$ cat config.mk
export PLATFORM = asap7
export DESIGN_NAME = reg_bank_p_flat
export DESIGN_NICKNAME = d
export VERILOG_FILES = /design/src/rtl/reg_bank_pkg.sv /design/src/rtl/reg_bank_p_if.sv /design/src/rtl/reg_bank_p.sv /design/src/flat_wrapper.sv
export SDC_FILE = /design/constraint.sdc
export NUM_CORES = 1
export LEC_CHECK = 0
export BUFFER_PORTS_ARGS = -buffer_cell BUFx2_ASAP7_75t_R
export CAP_MARGIN = 20
export CORE_MARGIN = 1.2
export CORE_UTILIZATION = 40
export CORNER = BC
export DETAILED_ROUTE_END_ITERATION = 10
export GPL_TIMING_DRIVEN = 1
export REMOVE_ABC_BUFFERS = 1
export SYNTH_ARGS = -nofsm -noshare
export SYNTH_HDL_FRONTEND = slang
export SYNTH_SLANG_ARGS = --single-unit
$ cat constraint.sdc
# times in ps, capacitances in fF
create_clock -name clock -period 290 [get_ports clock]
set_clock_uncertainty 5 [all_clocks]
set_input_delay 58 -clock clock [delete_from_list [all_inputs] [get_ports clock]]
set_output_delay 58 -clock clock [all_outputs]
set_load 5 [all_outputs]
$ cat src/rtl/reg_bank_pkg.sv
// ============================================================================
// Module   : reg_bank_pkg
// Brief    : Opcodes, bank states and width helper shared by the register bank.
// Revision : 1.0
// ============================================================================
`default_nettype none

package reg_bank_pkg;

    typedef enum logic [3:0] {
        OP_NOP    = 4'd0,
        OP_LD     = 4'd1,
        OP_INC    = 4'd2,
        OP_DEC    = 4'd3,
        OP_CLR    = 4'd4,
        OP_CLRALL = 4'd5
    } opcode_e;

    typedef enum logic [1:0] {
        ST_RESET = 2'd0,
        ST_READY = 2'd1,
        ST_CLEAR = 2'd2,
        ST_ERROR = 2'd3
    } state_e;

    // Instruction word: opcode, index and immediate, packed from the top down.
    function automatic int inst_width(input int width, input int count);
        return 4 + $clog2(count) + width;
    endfunction

endpackage

`default_nettype wire

$ cat src/rtl/reg_bank_p_if.sv
// ============================================================================
// Module   : reg_bank_p_if
// Brief    : Instruction, read-port and status bundle of the register bank.
// Revision : 1.0
// ============================================================================
`default_nettype none

interface reg_bank_p_if
    import reg_bank_pkg::*;
#(
    parameter int WIDTH = 8,
    parameter int COUNT = 8
);
    localparam int IDX_W  = $clog2(COUNT);
    localparam int INST_W = inst_width(WIDTH, COUNT);

    logic [INST_W-1:0]      inst;
    logic                   inst_en;
    logic [IDX_W-1:0]       rd_sel;
    logic [WIDTH-1:0]       rd_data;
    logic [COUNT*WIDTH-1:0] out;
    logic                   ready;
    logic                   error;

    modport master (
        output inst, inst_en, rd_sel,
        input  rd_data, out, ready, error
    );

    modport slave (
        input  inst, inst_en, rd_sel,
        output rd_data, out, ready, error
    );

endinterface

`default_nettype wire

$ cat src/rtl/reg_bank_p.sv
// ============================================================================
// Module   : reg_bank_p
// Brief    : Instruction-driven COUNT x WIDTH register bank with sweep clear.
// Revision : 1.0
// ============================================================================
`default_nettype none

module reg_bank_p
    import reg_bank_pkg::*;
#(
    parameter int WIDTH = 8,
    parameter int COUNT = 8
)(
    input  wire logic   clock,
    input  wire logic   reset,
    reg_bank_p_if.slave bus
);
    localparam int IDX_W  = $clog2(COUNT);
    localparam int CNT_W  = $clog2(COUNT + 1);
    localparam int INST_W = inst_width(WIDTH, COUNT);

    localparam logic [IDX_W:0]   C_COUNT = (IDX_W + 1)'(COUNT);
    localparam logic [CNT_W-1:0] C_LAST  = CNT_W'(COUNT - 1);

    state_e           r_state;
    logic [CNT_W-1:0] r_cnt;
    logic [WIDTH-1:0] r_regs [COUNT];
    logic [WIDTH-1:0] r_rd_data;

    logic [3:0]       w_op;
    logic [IDX_W-1:0] w_idx;
    logic [WIDTH-1:0] w_imm;
    logic             w_idx_ok;
    logic             w_sel_ok;

    always_comb begin
        w_op     = bus.inst[INST_W-1 -: 4];
        w_idx    = bus.inst[WIDTH +: IDX_W];
        w_imm    = bus.inst[WIDTH-1:0];
        w_idx_ok = ({1'b0, w_idx} < C_COUNT);
        w_sel_ok = ({1'b0, bus.rd_sel} < C_COUNT);
    end

    always_ff @(posedge clock or negedge reset) begin
        if (!reset) begin
            r_state   <= ST_RESET;
            r_cnt     <= '0;
            r_rd_data <= '0;
            for (int i = 0; i < COUNT; i++) r_regs[i] <= '0;
        end else begin
            // Read samples the pre-write contents of this same edge.
            r_rd_data <= w_sel_ok ? r_regs[bus.rd_sel] : '0;

            unique case (r_state)
                ST_RESET: r_state <= ST_READY;

                ST_READY: begin
                    if (bus.inst_en) begin
                        case (w_op)
                            OP_NOP: ;
                            OP_LD, OP_INC, OP_DEC, OP_CLR: begin
                                if (!w_idx_ok) begin
                                    r_state <= ST_ERROR;
                                    for (int i = 0; i < COUNT; i++) r_regs[i] <= '0;
                                end else begin
                                    case (w_op)
                                        OP_LD:   r_regs[w_idx] <= w_imm;
                                        OP_INC:  r_regs[w_idx] <= r_regs[w_idx] + WIDTH'(1);
                                        OP_DEC:  r_regs[w_idx] <= r_regs[w_idx] - WIDTH'(1);
                                        default: r_regs[w_idx] <= '0;
                                    endcase
                                end
                            end
                            OP_CLRALL: begin
                                r_state <= ST_CLEAR;
                                r_cnt   <= '0;
                            end
                            default: begin
                                r_state <= ST_ERROR;
                                for (int i = 0; i < COUNT; i++) r_regs[i] <= '0;
                            end
                        endcase
                    end
                end

                ST_CLEAR: begin
                    r_regs[r_cnt[IDX_W-1:0]] <= '0;
                    if (r_cnt == C_LAST) begin
                        r_state <= ST_READY;
                        r_cnt   <= '0;
                    end else begin
                        r_cnt <= r_cnt + CNT_W'(1);
                    end
                end

                ST_ERROR: begin
                    for (int i = 0; i < COUNT; i++) r_regs[i] <= '0;
                end
            endcase
        end
    end

    for (genvar gi = 0; gi < COUNT; gi++) begin : g_flat
        assign bus.out[gi*WIDTH +: WIDTH] = r_regs[gi];
    end

    assign bus.rd_data = r_rd_data;
    assign bus.ready   = (r_state == ST_READY);
    assign bus.error   = (r_state == ST_ERROR);

`ifdef SIM
    string dbg_state;
    string dbg_inst;
    always_comb begin
        dbg_state = r_state.name();
        dbg_inst  = $sformatf("op=%0d idx=%0d imm=%0h en=%0b", w_op, w_idx, w_imm, bus.inst_en);
    end
`endif

endmodule

`default_nettype wire

$ cat src/flat_wrapper.sv
// flat-port wrapper written by rule: the top's interface ports become plain ports
module reg_bank_p_flat import reg_bank_pkg::*;
#(
    parameter int WIDTH = 8,
    parameter int COUNT = 8
)
  (clock, reset, bus_inst, bus_inst_en, bus_rd_sel, bus_rd_data, bus_out, bus_ready, bus_error);
  reg_bank_p_if #(.WIDTH(WIDTH), .COUNT(COUNT)) bus_i ();
  input  wire logic clock;
  input  wire logic reset;
  input wire logic [$bits(bus_i.inst)-1:0] bus_inst;
  input wire logic [$bits(bus_i.inst_en)-1:0] bus_inst_en;
  input wire logic [$bits(bus_i.rd_sel)-1:0] bus_rd_sel;
  output wire logic [$bits(bus_i.rd_data)-1:0] bus_rd_data;
  output wire logic [$bits(bus_i.out)-1:0] bus_out;
  output wire logic [$bits(bus_i.ready)-1:0] bus_ready;
  output wire logic [$bits(bus_i.error)-1:0] bus_error;
  assign bus_i.inst = bus_inst;
  assign bus_i.inst_en = bus_inst_en;
  assign bus_i.rd_sel = bus_rd_sel;
  assign bus_rd_data = bus_i.rd_data;
  assign bus_out = bus_i.out;
  assign bus_ready = bus_i.ready;
  assign bus_error = bus_i.error;
  reg_bank_p #(.WIDTH(WIDTH), .COUNT(COUNT)) u_core (.clock(clock), .reset(reset), .bus(bus_i));
endmodule
$ cat asap7_excerpts/config.mk
# From asap7/config.mk (excerpt)
# The design's config.mk overrides what is set with ?=.
export DONT_USE_CELLS          = *x1p*_ASAP7* *xp*_ASAP7*
export DONT_USE_CELLS          += SDF* ICG*
export MIN_ROUTING_LAYER       ?= M2
export MIN_CLK_ROUTING_LAYER   ?= M4
export MAX_ROUTING_LAYER       ?= M7
$ cat asap7_excerpts/tech.lef
# From asap7/lef/asap7_tech_1x_201209.lef (excerpt)
LAYER M1
  TYPE ROUTING ;
  DIRECTION VERTICAL ;
  PITCH 0.036 ;
  WIDTH 0.018 ;
END M1
LAYER M2
  TYPE ROUTING ;
  DIRECTION HORIZONTAL ;
  WIDTH 0.018 ;
  PITCH 0.045 0.036 ;
END M2
LAYER M3
  TYPE ROUTING ;
  DIRECTION VERTICAL ;
  PITCH 0.036 ;
  WIDTH 0.018 ;
END M3
LAYER M4
  TYPE ROUTING ;
  DIRECTION HORIZONTAL ;
  PITCH 0.048 ;
  WIDTH 0.024 ;
END M4
LAYER M5
  TYPE ROUTING ;
  DIRECTION VERTICAL ;
  PITCH 0.048 ;
  WIDTH 0.024 ;
END M5
LAYER M6
  TYPE ROUTING ;
  DIRECTION HORIZONTAL ;
  PITCH 0.064 ;
  WIDTH 0.032 ;
END M6
LAYER M7
  TYPE ROUTING ;
  DIRECTION VERTICAL ;
  PITCH 0.064 ;
  WIDTH 0.032 ;
  TYPE ROUTING ;
  DIRECTION VERTICAL ;
END M7
# From asap7/lef/asap7sc7p5t_28_R_1x_220121a.lef (excerpt)
SITE asap7sc7p5t
  CLASS CORE ;
  SIZE 0.054 BY 0.270 ;
END asap7sc7p5t
$ cat asap7_excerpts/setRC.tcl
# From asap7/setRC.tcl (excerpt)
# Resistance in kohm and capacitance in fF, per um of wire. Final timing uses extracted values instead.
set_layer_rc -layer M2 -resistance 4.62311E-02 -capacitance 1.84542E-01
set_layer_rc -layer M3 -resistance 3.63251E-02 -capacitance 1.53955E-01
set_layer_rc -layer M4 -resistance 2.03083E-02 -capacitance 1.89434E-01
set_layer_rc -layer M5 -resistance 1.93005E-02 -capacitance 1.71593E-01
set_layer_rc -layer M6 -resistance 1.18619E-02 -capacitance 1.76146E-01
set_layer_rc -layer M7 -resistance 1.25311E-02 -capacitance 1.47030E-01
set_wire_rc -signal -resistance 3.23151E-02 -capacitance 1.73323E-01
set_wire_rc -clock -resistance 5.13971E-02 -capacitance 1.44549E-01
$ cat asap7_excerpts/cells.lib
/* Excerpt of the cell library that the flow read, with its values unchanged. Cells: for some kinds
   of gate, the type with the most total area after synthesis. Some cells of the worst setup path
   after layout are included. Some of that path's arcs have their delay table, in full. Where
   several tables fit an arc's edges, the slowest sets its delay; tables that set no delay on this
   path are left out. Units and nominal conditions, the same in each file, are given once. Other
   cells, attributes and tables are omitted. */
/* asap7/lib/NLDM/asap7sc7p5t_AO_RVT_FF_nldm_211120.lib.gz */
library (asap7sc7p5t_AO_RVT_FF_nldm_211120) {
  delay_model : table_lookup;
  capacitive_load_unit (1,ff);
  leakage_power_unit : "1pW";
  time_unit : "1ps";
  voltage_unit : "1V";
  nom_temperature : 0;
  nom_voltage : 0.77;
  operating_conditions (PVT_0P77V_0C) {
    process : 1;
    temperature : 0;
    voltage : 0.77;
  }
  lu_table_template (delay_template_7x7_x1) {
    variable_1 : input_net_transition;
    variable_2 : total_output_net_capacitance;
  }
  cell (AO221x1_ASAP7_75t_R) {
    area : 0.1458;
    leakage_power () {
      value : 77.6341;
    }
    pin (Y) {
      direction : output;
      function : "(A1 * A2) + (B1 * B2) + (C)";
    }
    pin (A1) {
      direction : input;
      capacitance : 0.524398;
      rise_capacitance : 0.51688;
      fall_capacitance : 0.524398;
    }
    pin (A2) {
      direction : input;
      capacitance : 0.490212;
      rise_capacitance : 0.487368;
      fall_capacitance : 0.490212;
    }
    pin (B1) {
      direction : input;
      capacitance : 0.570435;
      rise_capacitance : 0.570421;
      fall_capacitance : 0.570435;
    }
    pin (B2) {
      direction : input;
      capacitance : 0.537586;
      rise_capacitance : 0.537586;
      fall_capacitance : 0.532511;
    }
    pin (C) {
      direction : input;
      capacitance : 0.534412;
      rise_capacitance : 0.526688;
      fall_capacitance : 0.534412;
    }
  }
  cell (AO22x1_ASAP7_75t_R) {
    area : 0.13122;
    pin (Y) {
      direction : output;
      function : "(A1 * A2) + (B1 * B2)";
      timing () {
        related_pin : "A1";
        timing_sense : positive_unate;
        timing_type : combinational;
        when : "(A2 * !B1 * !B2)";
        cell_rise (delay_template_7x7_x1) {
          index_1 ("5, 10, 20, 40, 80, 160, 320");
          index_2 ("0.72, 1.44, 2.88, 5.76, 11.52, 23.04, 46.08");
          values ( \
            "15.8379, 18.2614, 22.5017, 30.3379, 45.551, 75.7844, 136.129", \
            "16.8069, 19.223, 23.4676, 31.3053, 46.5264, 76.7543, 137.103", \
            "18.6559, 21.0806, 25.334, 33.1674, 48.3912, 78.6222, 138.974", \
            "21.5205, 23.9699, 28.1938, 36.1088, 51.3272, 81.5575, 141.907", \
            "25.5718, 28.0933, 32.4345, 40.3473, 55.6789, 85.9871, 146.35", \
            "30.7533, 33.4255, 37.9401, 45.8934, 61.2203, 91.4549, 151.899", \
            "36.9639, 39.9227, 44.7051, 52.8982, 68.2816, 98.5542, 159.005" \
          );
        }
      }
    }
    pin (A1) {
      direction : input;
      capacitance : 0.415121;
      rise_capacitance : 0.415121;
      fall_capacitance : 0.414887;
    }
    pin (A2) {
      direction : input;
      capacitance : 0.451093;
      rise_capacitance : 0.445555;
      fall_capacitance : 0.451093;
    }
    pin (B1) {
      direction : input;
      capacitance : 0.439486;
      rise_capacitance : 0.439486;
      fall_capacitance : 0.434294;
    }
    pin (B2) {
      direction : input;
      capacitance : 0.466129;
      rise_capacitance : 0.466129;
      fall_capacitance : 0.465552;
    }
  }
}
/* asap7/lib/NLDM/asap7sc7p5t_INVBUF_RVT_FF_nldm_220122.lib.gz */
library (asap7sc7p5t_INVBUF_RVT_FF_nldm_211120) {
  lu_table_template (delay_template_7x7_x1) {
    variable_1 : input_net_transition;
    variable_2 : total_output_net_capacitance;
  }
  cell (BUFx3_ASAP7_75t_R) {
    area : 0.08748;
    pin (Y) {
      direction : output;
      function : "A";
      timing () {
        related_pin : "A";
        timing_sense : positive_unate;
        timing_type : combinational;
        cell_fall (delay_template_7x7_x1) {
          index_1 ("5, 10, 20, 40, 80, 160, 320");
          index_2 ("1.44, 2.88, 5.76, 11.52, 23.04, 46.08, 92.16");
          values ( \
            "12.1753, 13.7857, 16.5021, 21.2998, 30.376, 48.2728, 83.9723", \
            "13.7892, 15.4008, 18.1104, 22.91, 31.9999, 49.9048, 85.5989", \
            "16.8735, 18.4813, 21.196, 26.0084, 35.091, 52.977, 88.6855", \
            "21.4569, 23.1935, 26.0286, 30.9357, 40.0614, 57.9568, 93.6266", \
            "27.9178, 29.7985, 32.795, 37.8172, 47.0131, 64.9496, 100.498", \
            "36.7644, 38.8452, 42.1467, 47.4446, 56.6964, 74.5096, 110.114", \
            "49.6091, 51.953, 55.6697, 61.3955, 71.0156, 88.8578, 124.479" \
          );
        }
      }
    }
    pin (A) {
      direction : input;
      capacitance : 0.693513;
      rise_capacitance : 0.693366;
      fall_capacitance : 0.693513;
    }
  }
}
/* asap7/lib/NLDM/asap7sc7p5t_OA_RVT_FF_nldm_211120.lib.gz */
library (asap7sc7p5t_OA_RVT_FF_nldm_211120) {
  cell (OA211x2_ASAP7_75t_R) {
    area : 0.11664;
    leakage_power () {
      value : 109.87;
    }
    pin (Y) {
      direction : output;
      function : "(A1 * B * C) + (A2 * B * C)";
    }
    pin (A1) {
      direction : input;
      capacitance : 0.541166;
      rise_capacitance : 0.536639;
      fall_capacitance : 0.541166;
    }
    pin (A2) {
      direction : input;
      capacitance : 0.570419;
      rise_capacitance : 0.570067;
      fall_capacitance : 0.570419;
    }
    pin (B) {
      direction : input;
      capacitance : 0.437017;
      rise_capacitance : 0.437017;
      fall_capacitance : 0.430291;
    }
    pin (C) {
      direction : input;
      capacitance : 0.447261;
      rise_capacitance : 0.447261;
      fall_capacitance : 0.439142;
    }
  }
}
/* asap7/lib/NLDM/asap7sc7p5t_SIMPLE_RVT_FF_nldm_211120.lib.gz */
library (asap7sc7p5t_SIMPLE_RVT_FF_nldm_250407) {
  lu_table_template (delay_template_7x7) {
    variable_1 : input_net_transition;
    variable_2 : total_output_net_capacitance;
  }
  cell (AND2x2_ASAP7_75t_R) {
    area : 0.08748;
    cell_leakage_power : 91.3895;
    leakage_power () {
      value : 91.3895;
    }
    pin (Y) {
      direction : output;
      function : "(A * B)";
    }
    pin (A) {
      direction : input;
      capacitance : 0.565527;
      rise_capacitance : 0.565527;
      fall_capacitance : 0.554236;
    }
    pin (B) {
      direction : input;
      capacitance : 0.577011;
      rise_capacitance : 0.576139;
      fall_capacitance : 0.577011;
    }
  }
  cell (AND2x4_ASAP7_75t_R) {
    area : 0.1458;
    pin (Y) {
      direction : output;
      function : "(A * B)";
      timing () {
        related_pin : "A";
        timing_sense : positive_unate;
        timing_type : combinational;
        cell_fall (delay_template_7x7) {
          index_1 ("5, 10, 20, 40, 80, 160, 320");
          index_2 ("2.88, 5.76, 11.52, 23.04, 46.08, 92.16, 184.32");
          values ( \
            "14.2719, 16.503, 20.3198, 27.2873, 40.8339, 67.7244, 121.445", \
            "15.9704, 18.202, 22.021, 29.0008, 42.5508, 69.4393, 123.17", \
            "19.2737, 21.5035, 25.3264, 32.3034, 45.8536, 72.7428, 126.48", \
            "24.3851, 26.717, 30.6194, 37.6596, 51.2071, 78.1241, 131.834", \
            "31.6507, 34.1595, 38.2088, 45.3328, 58.9173, 85.8292, 139.525", \
            "42.1479, 44.9063, 49.266, 56.5501, 70.1588, 97.037, 150.771", \
            "57.9601, 61.1127, 65.9182, 73.6044, 87.3246, 114.126, 167.777" \
          );
        }
      }
    }
    pin (A) {
      direction : input;
      capacitance : 1.12829;
      rise_capacitance : 1.12829;
      fall_capacitance : 1.10568;
    }
    pin (B) {
      direction : input;
      capacitance : 1.0873;
      rise_capacitance : 1.08537;
      fall_capacitance : 1.0873;
    }
  }
}
/* asap7/lib/NLDM/asap7sc7p5t_SEQ_RVT_FF_nldm_220123.lib */
library (asap7sc7p5t_SEQ_RVT_FF_nldm_220123) {
  cell (DFFASRHQNx1_ASAP7_75t_R) {
    area : 0.37908;
    leakage_power () {
      value : 190.671;
    }
    pin (QN) {
      direction : output;
      function : "IQN";
    }
    pin (CLK) {
      direction : input;
      capacitance : 0.503152;
      rise_capacitance : 0.503152;
      fall_capacitance : 0.502958;
    }
    pin (D) {
      direction : input;
      capacitance : 0.623429;
      rise_capacitance : 0.623429;
      fall_capacitance : 0.620511;
    }
    pin (RESETN) {
      direction : input;
      capacitance : 0.802909;
      rise_capacitance : 0.802909;
      fall_capacitance : 0.800303;
    }
    pin (SETN) {
      direction : input;
      capacitance : 1.16446;
      rise_capacitance : 1.16211;
      fall_capacitance : 1.16446;
    }
    ff (IQN,IQNN) {
      clear : "!SETN";
      clocked_on : "CLK";
      next_state : "!D";
      preset : "!RESETN";
    }
  }
}
The excerpt's cells in the synthesized netlist
Cells by type
  DFFASRHQNx1: number 78, total area 29.568 µm²
  AO221x1: number 89, total area 12.976 µm²
  AND2x2: number 67, total area 5.861 µm²
  OA211x2: number 47, total area 5.482 µm²
  AO22x1: number 7, total area 0.919 µm²
  BUFx3: number 4, total area 0.350 µm²
  AND2x4: number 1, total area 0.146 µm²
  types not in the excerpt (36): number 582, total area 53.465 µm²
  all cells: number 875, total area 108.767 µm²

Worst setup path after layout, arc by arc
Loads are pin plus wire capacitance. Wire resistance can move a delay away from a plain table lookup.
Start of the path
  path kind: input-to-reg
  arrival at the input port: 58.0 ps
Arcs
  BUFx2: arc A to Y, edges fall to fall, input wire delay 0.1 ps, input slew 0.2 ps, load 4.52 fF, arc delay 15.7 ps, output arrival 73.8 ps
  BUFx3: arc A to Y, edges fall to fall, input wire delay 1.0 ps, input slew 15.8 ps, load 1.82 fF, arc delay 16.0 ps, output arrival 90.7 ps
  AND2x4: arc A to Y, edges fall to fall, input wire delay 0.2 ps, input slew 6.7 ps, load 10.38 fF, arc delay 19.2 ps, output arrival 110.1 ps
  OA211x2: arc B to Y, edges fall to fall, input wire delay 1.5 ps, input slew 18.9 ps, load 2.40 fF, arc delay 31.6 ps, output arrival 143.2 ps
  AOI221x1: arc C to Y, edges fall to rise, input wire delay 0.7 ps, input slew 14.1 ps, load 4.37 fF, arc delay 25.2 ps, output arrival 169.1 ps
  AND2x2: arc A to Y, edges rise to rise, input wire delay 0.9 ps, input slew 45.7 ps, load 2.72 fF, arc delay 22.5 ps, output arrival 192.5 ps
  AND5x2: arc A to Y, edges rise to rise, input wire delay 0.4 ps, input slew 13.0 ps, load 5.17 fF, arc delay 29.5 ps, output arrival 222.4 ps
  AND2x2: arc B to Y, edges rise to rise, input wire delay 1.3 ps, input slew 24.5 ps, load 1.07 fF, arc delay 18.8 ps, output arrival 242.6 ps
  XNOR2x2: arc B to Y, edges rise to rise, input wire delay 0.1 ps, input slew 7.6 ps, load 8.27 fF, arc delay 30.1 ps, output arrival 272.8 ps
  AO221x1: arc A1 to Y, edges rise to rise, input wire delay 0.6 ps, input slew 30.6 ps, load 0.55 fF, arc delay 26.4 ps, output arrival 299.7 ps
  AO22x1: arc A1 to Y, edges rise to rise, input wire delay 0.0 ps, input slew 8.9 ps, load 0.75 fF, arc delay 16.7 ps, output arrival 316.5 ps
At the end point
  data arrival time: 316.5 ps
  required time: 320.4 ps
  setup slack: 3.9 ps

==> results <==
- The flow ran to the end, and the final reports show no timing, DRC or antenna violations.
- The via count of the first global-routing pass came to 8797.
- The critical path endpoint category is a flop.
- In the detailed route, the total length drawn on M3 is 1900 um.
- Sorting the synthesized cells by area gives the leading types as DFFASRHQNx1 27%, AO221x1 12%, AO21x1 9.4%, AND2x2 5.4%, OA211x2 5.0%.
- 0 antenna diodes ended up in the layout.
- For this design, the CTS-stage hold fixing added 0 buffers.
- The net count of the finished layout is 1114.
- The count of buffers added on input and output ports is 94.
- The final layout contains routed wiring with a total length of 3980 um.
- Along the worst path, the maximum fanout reaches 8.
- For this run, the number of Yosys warnings is 1.
- TritonCTS built the clock tree.
- Setup repair after global routing could not meet its margin everywhere.
- The M2 layer wirelength in the final routing is 1390 um.
- IR analysis of the VDD net gives a maximum drop of 2.98 mV.
- The routed layout has 10700 vias.
- The full die area is 357 um^2.
- The floorplan step defined a core boundary enclosing 266 um^2.
- For this block, the initial DRC count from the detailed router was 337.
- Data on the critical path arrives at its endpoint at 317 ps.
- Summed over all cells, the static leakage comes to 76.6 nW.
- The layout has 1516 filler cells.
- The tool flagged a number of max-cap violations equal to 0.
- The top cell types in the final layout, fill and taps aside, are 116 x AO21x1, 98 x INVx1, 96 x BUFx2, 89 x AO221x1.
- The pin slew with the least headroom to its limit is 144 ps.
- Setup violations remaining at the end of the flow were counted as 0.
- The highest clock rate is 3490 MHz.
- The M4 wire length is 562 um.
- The H-tree was split into 3 levels.
- The count of pins over their slew limit is 0.
- The worst setup path category is primary input to flop.
- The number of storage elements in the synthesis netlist is 78.
- Routability-driven placement finished with a final weighted congestion of 0.614.
- The floorplan row count is 60.
- The share of the synthesized area in the top cell type is 27.2%.
- The post-route netlist has 35.7% of its cells at a drive strength greater than 1.
- The post-route minimum period is 286 ps.
- The number of optimization iterations in the first detailed-route pass is 4.
- The final critical-path share of the clock period is 98.7%.
- The overall fraction of global-route tracks in use is 13.0%.
- After detailed routing, the number of remaining DRC violations is 0.
- The clock reaches the later pin of the worst-skew pair after 51 ps.
- The final-report hold violation count is 0.
- Entering global routing, the biggest net connects 79 pins.
- For this configuration, the core starts out at a cell density of 40.9%.
- The cell type contributing the most total cell area after synthesis is DFFASRHQNx1.
- The mean area per synthesized cell is 0.124 um^2.
- Measured against its own limit, the worst slew margin works out to 54.9%.
- The aggregate negative setup slack is 0 ps.
- The library cell used most frequently in the layout, excluding fill and tap cells, is AO21x1.
- Once layout is complete, the utilization of the core stands at 48.4%.
- The growth of design area from synthesis to finish is 18.4%.
- From left edge to right edge, the die measures 18.9 um.
- The first global-routing pass estimated 5670 um of wire.
- STA classifies the critical path startpoint as a primary input.
- In this run the power density over the cells is 6760 nW/um^2.
- The maximum buffer depth of the clock tree is 2.
- Buffers inserted during clock tree synthesis total 9.
- The type of the most critical hold path is primary input to async pin.
- The synthesized area is 109 um^2.
- Power comes to 0.870 mW.
- Dividing the detail-routed wire length by the instance count gives 3.27 um.
- The detail route stage leaves a number of antenna-violating nets equal to 0.
- The clock net sink count is 78.
- For this design the top-level I/O count stands at 95.
- The number of different library cells used by synthesis comes to 43.
- In this run the vertical extent of the chip is 18.9 um.
- For the worst setup path, the data required time is 320 ps.
- The tree is rooted in a BUFx4.
- In the synthesized netlist, the number of instances is 875.
- In the routed layout, each cell is associated on average with a via count of 8.79.
- For this run, the register share of the synthesized area comes to 27.2%.
- The HPWL after detailed placement is 2860 um.
- The total grt overflow is 0.
- Across all hold checks on the routed design, the worst slack comes to 18.5 ps.
- After clock tree synthesis, the clock-pin slew on the worst setup and hold paths is 22 ps.
worst paths after layout:
kind	startpoint	end	slack [ps]	depth (start not counted)
max	bus_inst[9]	u_core.bus.out[62]$_DFFE_PN0P_	4	11
min reg2reg	u_core.bus.out[49]$_DFFE_PN0P_	u_core.bus.out[49]$_DFFE_PN0P_	35	1
min in group clock	bus_rd_sel[2]	u_core.bus.rd_data[3]$_DFF_PN0_	31	2
max reg2reg	u_core.bus.out[44]$_DFFE_PN0P_	u_core.bus.out[21]$_DFFE_PN0P_	7	9
min	reset	u_core.bus.out[12]$_DFFE_PN0P_	18	2
max in group asynchronous	reset	u_core.bus.out[2]$_DFFE_PN0P_	217	2
cells by family (layout without fill, tap and decap cells):
group | count (synthesis) | after routing | share of synthesized area [%]
buffers and inverters | 158 | 304 | 8.50
AO/OA/AOI/OAI | 378 | 378 | 41.5
XOR/XNOR | 11 | 11 | 1.62
flip-flops | 78 | 78 | 27.2
other | 1 | 78 | 0.0402
AND/OR/NAND/NOR | 249 | 249 | 21.2
through the flow:
| stage | area, um^2 | worst slack (ps) | cells |
|---|---|---|---|
| after global placement | 127 | -40.1 | 1201 |
| after floorplan | 107 | -63.6 | 893 |
| after detailed placement | 127 | -39.8 | 1201 |
| final | 129 | 3.86 | 1218 |
| after global routing | 129 | -2.15 | 1218 |
| after CTS | 129 | 1.31 | 1217 |
Yosys cell counts, drive strengths merged:
cell / n
OAI21: 3
OR3: 37
OR2: 5
OA211: 47
XNOR2: 10
AND5: 4
AO22: 7
XOR2: 1
NOR3: 5
AOI22: 1
AND4: 10
OA21: 39
OA31: 6
OAI22: 20
AND3: 29
OR5: 3
AO221: 89
AO32: 22
AOI211: 12
OA221: 1
OA22: 1
OA222: 1
AND2: 68
BUF: 59
INV: 99
AOI21: 10
DFFASRHQN: 78
TIEHI: 1
NOR2: 27
OR4: 10
NAND2: 51
AO211: 1
AO21: 117
AOI221: 1
worst max-delay path, stage by stage:
cell and delay, ps:
BUFx2 16, BUFx3 16, AND2x4 19, OA211x2 32, AOI221x1 25, AND2x2 23, AND5x2 30, AND2x2 19
XNOR2x2 30, AO221x1 26, AO22x1 17
cell type report:
| type | count | area, um^2 | area share [%] |
|---|---|---|---|
| flip-flops and latches | 78 | 29.6 | 23.0 |
| well taps | 120 | 3.50 | 2.72 |
| tie cells | 78 | 3.41 | 2.65 |
| repair buffers | 189 | 16.2 | 12.5 |
| clock buffers | 14 | 1.65 | 1.28 |
| clock inverters | 2 | 0.160 | 0.125 |
| inverters | 99 | 4.34 | 3.38 |
| multi-input cells | 638 | 69.9 | 54.3 |
where the power goes:
group | total [mW] | internal (mW) | switching (mW) | leakage [nW]
clock network | 0.295 | 0.141 | 0.154 | 1.42
logic | 0.316 | 0.127 | 0.189 | 67.3
registers | 0.260 | 0.246 | 0.0137 | 7.94
sequential cells by signal, summed over array words and instances, names as in the netlist:
register,flops
u_core.bus.out,64
u_core.bus.rd_data,8
u_core.r_cnt,4
u_core.r_state,2
metal layers:
metal	global-route usage, %	part of all wire (%)	vias to the layer above
M4	4.24	14	141
M7	0	0	-
M3	25.7	48	1037
M5	3.15	3.2	0
M2	30.2	35	5862
M1	-	-	3661
M6	0	0	0
repair_timing:
| item | CTS | global route |
|---|---|---|
| setup buffers | 0 | 1 |
| resized for setup | 0 | 2 |
| setup endpoints to repair | 0 | 16 |
Power figures use the tool's default switching activity.
